### src/rtl/cache_arb_pkg.sv
// Shared types and constants for the cache arbiter slice.
// Line/burst geometry, FSM states, owner encoding, address align helper.
package cache_arb_pkg;

  localparam int LINE_BITS   = 256;
  localparam int BURST_BITS  = 64;
  localparam int BEATS       = 4;
  localparam int OFFSET_BITS = 5;

  typedef enum logic [1:0] {
    IDLE,
    READ,
    WRITE,
    DONE
  } arb_state_t;

  typedef enum logic {
    OWN_I,
    OWN_D
  } owner_t;

  function automatic logic [31:0] line_align(
    input logic [31:0] a
  );
    return a & ~((32'd1 << OFFSET_BITS) - 32'd1);
  endfunction

endpackage

### src/rtl/cache_arbiter_if.sv
// Bundle of the I-cache, D-cache and memory port signals of the arbiter.
// slave: arbiter view; master: view of the caches/memory around it.
interface cache_arbiter_if;
  import cache_arb_pkg::*;

  logic [31:0]           i_pmem_address;
  logic                  i_pmem_read;
  logic [LINE_BITS-1:0]  i_pmem_rdata;
  logic                  i_pmem_resp;

  logic [31:0]           d_pmem_address;
  logic [LINE_BITS-1:0]  d_pmem_wdata;
  logic                  d_pmem_read;
  logic                  d_pmem_write;
  logic [LINE_BITS-1:0]  d_pmem_rdata;
  logic                  d_pmem_resp;

  logic [31:0]           mem_address;
  logic                  mem_read;
  logic                  mem_write;
  logic [BURST_BITS-1:0] mem_burst_o;
  logic [BURST_BITS-1:0] mem_burst_i;
  logic                  mem_resp;

  modport slave (
    input  i_pmem_address, i_pmem_read,
    output i_pmem_rdata, i_pmem_resp,
    input  d_pmem_address, d_pmem_wdata,
    input  d_pmem_read, d_pmem_write,
    output d_pmem_rdata, d_pmem_resp,
    output mem_address, mem_read, mem_write,
    output mem_burst_o,
    input  mem_burst_i, mem_resp
  );

  modport master (
    output i_pmem_address, i_pmem_read,
    input  i_pmem_rdata, i_pmem_resp,
    output d_pmem_address, d_pmem_wdata,
    output d_pmem_read, d_pmem_write,
    input  d_pmem_rdata, d_pmem_resp,
    input  mem_address, mem_read, mem_write,
    input  mem_burst_o,
    output mem_burst_i, mem_resp
  );

endinterface

### src/rtl/cache_arbiter_adaptor.sv
// Line buffer, beat counter and four-beat burst FSM toward memory.
// Ports: start_rd/start_wr + addr/wdata in, line/done/idle + mem bus out.
module cacheline_adaptor
  import cache_arb_pkg::*;
(
  input  logic                  clk,
  input  logic                  rst,
  input  logic                  start_rd,
  input  logic                  start_wr,
  input  logic [31:0]           addr,
  input  logic [LINE_BITS-1:0]  wdata,
  input  logic [BURST_BITS-1:0] mem_burst_i,
  input  logic                  mem_resp,
  output logic [LINE_BITS-1:0]  line,
  output logic                  done,
  output logic                  idle,
  output logic [31:0]           mem_address,
  output logic                  mem_read,
  output logic                  mem_write,
  output logic [BURST_BITS-1:0] mem_burst_o
);

  localparam logic [1:0] LAST = 2'(BEATS - 1);

  arb_state_t           state;
  logic [1:0]           cnt;
  logic [LINE_BITS-1:0] line_buf;

  assign line        = line_buf;
  assign idle        = (state == IDLE);
  assign mem_burst_o = line_buf[{cnt, 6'd0} +: BURST_BITS];

  // Counter increments on the last beat too, so it returns to 0
  // exactly as the FSM enters DONE.
  always_ff @(posedge clk) begin
    if (rst) begin
      state       <= IDLE;
      cnt         <= '0;
      line_buf    <= '0;
      mem_address <= '0;
      mem_read    <= 1'b0;
      mem_write   <= 1'b0;
      done        <= 1'b0;
    end else begin
      unique case (state)
        IDLE: begin
          done <= 1'b0;
          if (start_wr) begin
            state       <= WRITE;
            mem_write   <= 1'b1;
            line_buf    <= wdata;
            mem_address <= line_align(addr);
            cnt         <= '0;
          end else if (start_rd) begin
            state       <= READ;
            mem_read    <= 1'b1;
            mem_address <= line_align(addr);
            cnt         <= '0;
          end
        end
        READ: begin
          if (mem_resp) begin
            line_buf[{cnt, 6'd0} +: BURST_BITS] <= mem_burst_i;
            cnt <= cnt + 2'd1;
            if (cnt == LAST) begin
              state    <= DONE;
              mem_read <= 1'b0;
              done     <= 1'b1;
            end
          end
        end
        WRITE: begin
          if (mem_resp) begin
            cnt <= cnt + 2'd1;
            if (cnt == LAST) begin
              state     <= DONE;
              mem_write <= 1'b0;
              done      <= 1'b1;
            end
          end
        end
        DONE: begin
          done  <= 1'b0;
          state <= IDLE;
        end
        default: state <= IDLE;
      endcase
    end
  end

endmodule

### src/rtl/cache_arbiter.sv
// Arbitrates I-cache and D-cache line transactions onto one memory port.
// Ports: clk, rst (sync, active-high), bus (cache_arbiter_if.slave).
module cache_arbiter
  import cache_arb_pkg::*;
(
  input  logic            clk,
  input  logic            rst,
  cache_arbiter_if.slave  bus
);

  logic                 i_req;
  logic                 d_req;
  logic                 d_wr;
  logic                 grant_i;
  logic                 grant_d;
  logic                 idle;
  logic                 done;
  logic [31:0]          req_addr;
  logic [LINE_BITS-1:0] line;
  owner_t               owner;
  owner_t               last_grant;

  assign i_req = bus.i_pmem_read;
  assign d_wr  = bus.d_pmem_write;
  assign d_req = bus.d_pmem_read | d_wr;

  // On a tie the cache that did not win last time goes first.
  assign grant_i = idle & i_req
                 & (~d_req | (last_grant == OWN_D));
  assign grant_d = idle & d_req & ~grant_i;

  assign req_addr = grant_d ? bus.d_pmem_address
                            : bus.i_pmem_address;

  always_ff @(posedge clk) begin
    if (rst) begin
      owner      <= OWN_I;
      last_grant <= OWN_D;
    end else begin
      if (grant_i)
        owner <= OWN_I;
      else if (grant_d)
        owner <= OWN_D;
      if (done)
        last_grant <= owner;
    end
  end

  cacheline_adaptor u_adaptor (
    .clk         (clk),
    .rst         (rst),
    .start_rd    (grant_i | (grant_d & ~d_wr)),
    .start_wr    (grant_d & d_wr),
    .addr        (req_addr),
    .wdata       (bus.d_pmem_wdata),
    .mem_burst_i (bus.mem_burst_i),
    .mem_resp    (bus.mem_resp),
    .line        (line),
    .done        (done),
    .idle        (idle),
    .mem_address (bus.mem_address),
    .mem_read    (bus.mem_read),
    .mem_write   (bus.mem_write),
    .mem_burst_o (bus.mem_burst_o)
  );

  assign bus.i_pmem_rdata = line;
  assign bus.d_pmem_rdata = line;
  assign bus.i_pmem_resp  = done & (owner == OWN_I);
  assign bus.d_pmem_resp  = done & (owner == OWN_D);

endmodule

### src/flat_wrapper.sv
// flat-port wrapper written by rule: the top's interface ports become plain ports
module cache_arbiter_flat import cache_arb_pkg::*;
  (clk, rst, bus_i_pmem_address, bus_i_pmem_read, bus_i_pmem_rdata, bus_i_pmem_resp, bus_d_pmem_address, bus_d_pmem_wdata, bus_d_pmem_read, bus_d_pmem_write, bus_d_pmem_rdata, bus_d_pmem_resp, bus_mem_address, bus_mem_read, bus_mem_write, bus_mem_burst_o, bus_mem_burst_i, bus_mem_resp);
  cache_arbiter_if bus_i ();
  input  logic clk;
  input  logic rst;
  input wire logic [$bits(bus_i.i_pmem_address)-1:0] bus_i_pmem_address;
  input wire logic [$bits(bus_i.i_pmem_read)-1:0] bus_i_pmem_read;
  output wire logic [$bits(bus_i.i_pmem_rdata)-1:0] bus_i_pmem_rdata;
  output wire logic [$bits(bus_i.i_pmem_resp)-1:0] bus_i_pmem_resp;
  input wire logic [$bits(bus_i.d_pmem_address)-1:0] bus_d_pmem_address;
  input wire logic [$bits(bus_i.d_pmem_wdata)-1:0] bus_d_pmem_wdata;
  input wire logic [$bits(bus_i.d_pmem_read)-1:0] bus_d_pmem_read;
  input wire logic [$bits(bus_i.d_pmem_write)-1:0] bus_d_pmem_write;
  output wire logic [$bits(bus_i.d_pmem_rdata)-1:0] bus_d_pmem_rdata;
  output wire logic [$bits(bus_i.d_pmem_resp)-1:0] bus_d_pmem_resp;
  output wire logic [$bits(bus_i.mem_address)-1:0] bus_mem_address;
  output wire logic [$bits(bus_i.mem_read)-1:0] bus_mem_read;
  output wire logic [$bits(bus_i.mem_write)-1:0] bus_mem_write;
  output wire logic [$bits(bus_i.mem_burst_o)-1:0] bus_mem_burst_o;
  input wire logic [$bits(bus_i.mem_burst_i)-1:0] bus_mem_burst_i;
  input wire logic [$bits(bus_i.mem_resp)-1:0] bus_mem_resp;
  assign bus_i.i_pmem_address = bus_i_pmem_address;
  assign bus_i.i_pmem_read = bus_i_pmem_read;
  assign bus_i_pmem_rdata = bus_i.i_pmem_rdata;
  assign bus_i_pmem_resp = bus_i.i_pmem_resp;
  assign bus_i.d_pmem_address = bus_d_pmem_address;
  assign bus_i.d_pmem_wdata = bus_d_pmem_wdata;
  assign bus_i.d_pmem_read = bus_d_pmem_read;
  assign bus_i.d_pmem_write = bus_d_pmem_write;
  assign bus_d_pmem_rdata = bus_i.d_pmem_rdata;
  assign bus_d_pmem_resp = bus_i.d_pmem_resp;
  assign bus_mem_address = bus_i.mem_address;
  assign bus_mem_read = bus_i.mem_read;
  assign bus_mem_write = bus_i.mem_write;
  assign bus_mem_burst_o = bus_i.mem_burst_o;
  assign bus_i.mem_burst_i = bus_mem_burst_i;
  assign bus_i.mem_resp = bus_mem_resp;
  cache_arbiter u_core (.clk(clk), .rst(rst), .bus(bus_i));
endmodule
### config.mk
export PLATFORM = asap7
export DESIGN_NAME = cache_arbiter_flat
export DESIGN_NICKNAME = d
export VERILOG_FILES = /design/src/rtl/cache_arb_pkg.sv /design/src/rtl/cache_arbiter_if.sv /design/src/rtl/cache_arbiter_adaptor.sv /design/src/rtl/cache_arbiter.sv /design/src/flat_wrapper.sv
export SDC_FILE = /design/constraint.sdc
export NUM_CORES = 1
export LEC_CHECK = 0
export BUFFER_PORTS_ARGS = -buffer_cell BUFx3_ASAP7_75t_R
export CAP_MARGIN = 20
export CORE_AREA = 3 3 31.6 31.8
export CORNER = WC
export CTS_BUF_LIST = BUFx16f_ASAP7_75t_R
export DETAILED_ROUTE_END_ITERATION = 8
export DIE_AREA = 0 0 34.6 34.8
export PLACE_DENSITY = 0.66
export SYNTH_ARGS = -nofsm -noshare
export SYNTH_HDL_FRONTEND = slang
export SYNTH_SLANG_ARGS = --single-unit
### constraint.sdc
# times in ps, capacitances in fF
create_clock -name clk -period 1225 [get_ports clk]
set_clock_uncertainty 10 [all_clocks]
set_input_delay 306.25 -clock clk [delete_from_list [all_inputs] [get_ports clk]]
set_output_delay 306.25 -clock clk [all_outputs]
set_load 0.5 [all_outputs]
==> metrics.yaml <==
cts-htree-levels: 1
vias_per_cell: 8.46
critPathRequiredTime_ps: 909
finalInstanceArea_um2: 318
outcome: "finished clean"
routed-wl-m3_um: 5350
synth.distinct_cells: 28
routed_wl_um: 13100
cts_inserted_buffers: 19
path_max_fanout: 38
rows: 105
synth-seq-cells: 292
hold_viol: 0
fmax_mhz: 990
antenna_cells: 0
synth_area_per_cell_um2: 0.123
drc: 0
pre_cts_ws_ps: 312
finish.net_count: 3024
dp.cells: 2876
synth_top_area_share_pct: 30.3
setup_viol: 0
slew_viol_final: 0
synth.yosys.seq_area_share_pct: 30.3
cts_root_buf: "BUFx16f"
p_leak_nw: 4590
grt_max_degree: 99
tns_ps: 0
post_drt_wl_per_cell_um: 4.49
boundaryPins: 1002
die_width_um: 34.6
die_area_um2: 1200
grt_usage_pct: 12.1
timing.slew.headroom_pct: 7.94
clk_latency_ps: 101
wl_m4_um: 2490
ctsHoldBuffers: 0
worstPathArrival_ps: 694
finalCriticalPeriod_ps: 1010
rsz0062_at_grt: "false"
drt_iter0_markers: 979
die_h_um: 34.8
critical_path_class: "reg2out"
worstHoldPathType: "reg2reg"
area_growth_pct: 12.9
netlist_instances: 2293
grt_pass1_wl_um: 17000
mostFrequentLayoutCells: "BUFx3, OA211x2, INVx1"
fin_util_pct: 39.2
coreArea_um2: 810
irDropWorstVdd_mv: 0.931
place.gp.congestion: 0.624
start_util_pct: 34.7
period_share_pct: 82.5
end_kind: "primary output"
fin_cells: 2907
yosys_warnings: 1
power.density_nw_per_um2: 2240
final_common_cell: "BUFx3"
dp_hpwl_um: 10300
cts_resized: 0
worst_pin_slew_ps: 295
worst_slack_ps: 215
vias: 24600
critPathLaunchType: "flip-flop"
clk_pin_slew_worst_paths_ps: 21
cts_sinks: 292
first_pass_iters: 4
ant_nets: 0
synth.area.top_cells: "DFFHQNx1, OA211x2, AO221x1"
syn_area_um2: 281
place_area_um2: 311
cap_violations: 0
postCtsSetupBuffers: 0
overflow: 0
filler_cell_count: 3956
grt_pass1_vias: 20400
port_buffers: 986
drive_gt1_share_pct: 53.9
tritoncts: "done"
clockBufferDepth: 3
yosys.area.top_type: "DFFHQNx1"
m2_length_um: 3800
path summary, 6_finish.rpt:
kind | startpoint | slack (ps) | cells after the start | to
setup / recovery | u_core.u_adaptor.cnt[0] | 215 | 5 | bus_mem_burst_o[23]
hold / removal | u_core.u_adaptor.mem_address[9] | 76 | 1 | u_core.u_adaptor.mem_address[9]
setup reg to reg | u_core.u_adaptor.cnt[0] | 378 | 6 | u_core.u_adaptor.line[156]
hold reg to reg | u_core.u_adaptor.mem_address[9] | 76 | 1 | u_core.u_adaptor.mem_address[9]
Yosys cell counts (all sizes together):
master,n
AOI22,3
DFFHQN,292
OR3,5
OA21,4
AND4,1
AOI221,1
INV,321
AO221,256
BUF,709
NAND2,98
OAI21,2
OR2,1
XNOR2,1
OA211,348
NOR2,72
AO21,133
AOI21,4
AO211,2
AOI211,30
AND2,5
TIELO,1
AND3,1
AO32,3
flip-flops by register name, indices dropped and copies added, names as in the netlist, 2 cells and up:
signal,count
u_core.u_adaptor.line,256
u_core.u_adaptor.mem_address,27
u_core.u_adaptor.cnt,2
u_core.u_adaptor.state,2
layout make-up:
class | instances | area (um2) | area share (%)
clock inverters | 12 | 0.919 | 0.289
clock buffers | 19 | 6.09 | 1.92
repair buffers | 1025 | 89.7 | 28.2
well taps | 263 | 7.67 | 2.41
multi-input cells | 970 | 114 | 35.8
tie cells | 5 | 0.219 | 0.0689
inverters | 321 | 14.2 | 4.46
flip-flops and latches | 292 | 85.2 | 26.8
per-stage QoR:
step	power, mW	hold WS [ps]
2_1_floorplan	0.481	72.5
3_3_place_gp	0.549	75.3
3_5_place_dp	0.549	74.6
4_1_cts	0.712	76.9
5_1_grt	0.731	77.8
6_report	0.710	76.2
layer usage:
| layer | GRT usage, % | up-vias |
|---|---|---|
| M1 | - | 8230 |
| M2 | 22.5 | 12900 |
| M3 | 21.4 | 2818 |
| M4 | 8.90 | 682 |
| M5 | 7.43 | 4 |
| M6 | 0.117 | 4 |
| M7 | 0 | - |
critical path, stage by stage, from the launching register on:
cell	delay [ps]
DFFHQNx3	175
INVx3	112
BUFx2	116
OA211x2	96
AO21x1	44
BUFx3	35
where the power goes:
part / total, mW / switching, mW / internal, mW
logic: 0.262 / 0.118 / 0.140
registers: 0.279 / 0.0141 / 0.264
clock network: 0.169 / 0.0835 / 0.0856
cell families (layout without fill, tap and decap cells):
| family | after synthesis | after routing | share of synthesized area, % |
|---|---|---|---|
| buffers and inverters | 1030 | 1377 | 29.4 |
| AOI/OAI and AO/OA | 786 | 786 | 34.6 |
| DFF | 292 | 292 | 30.3 |
| and+or+nand+nor | 183 | 183 | 5.72 |
| other | 1 | 5 | 0.0155 |
| xor gates and xnor gates | 1 | 1 | 0.0570 |
(Power assumes the default switching activity.)
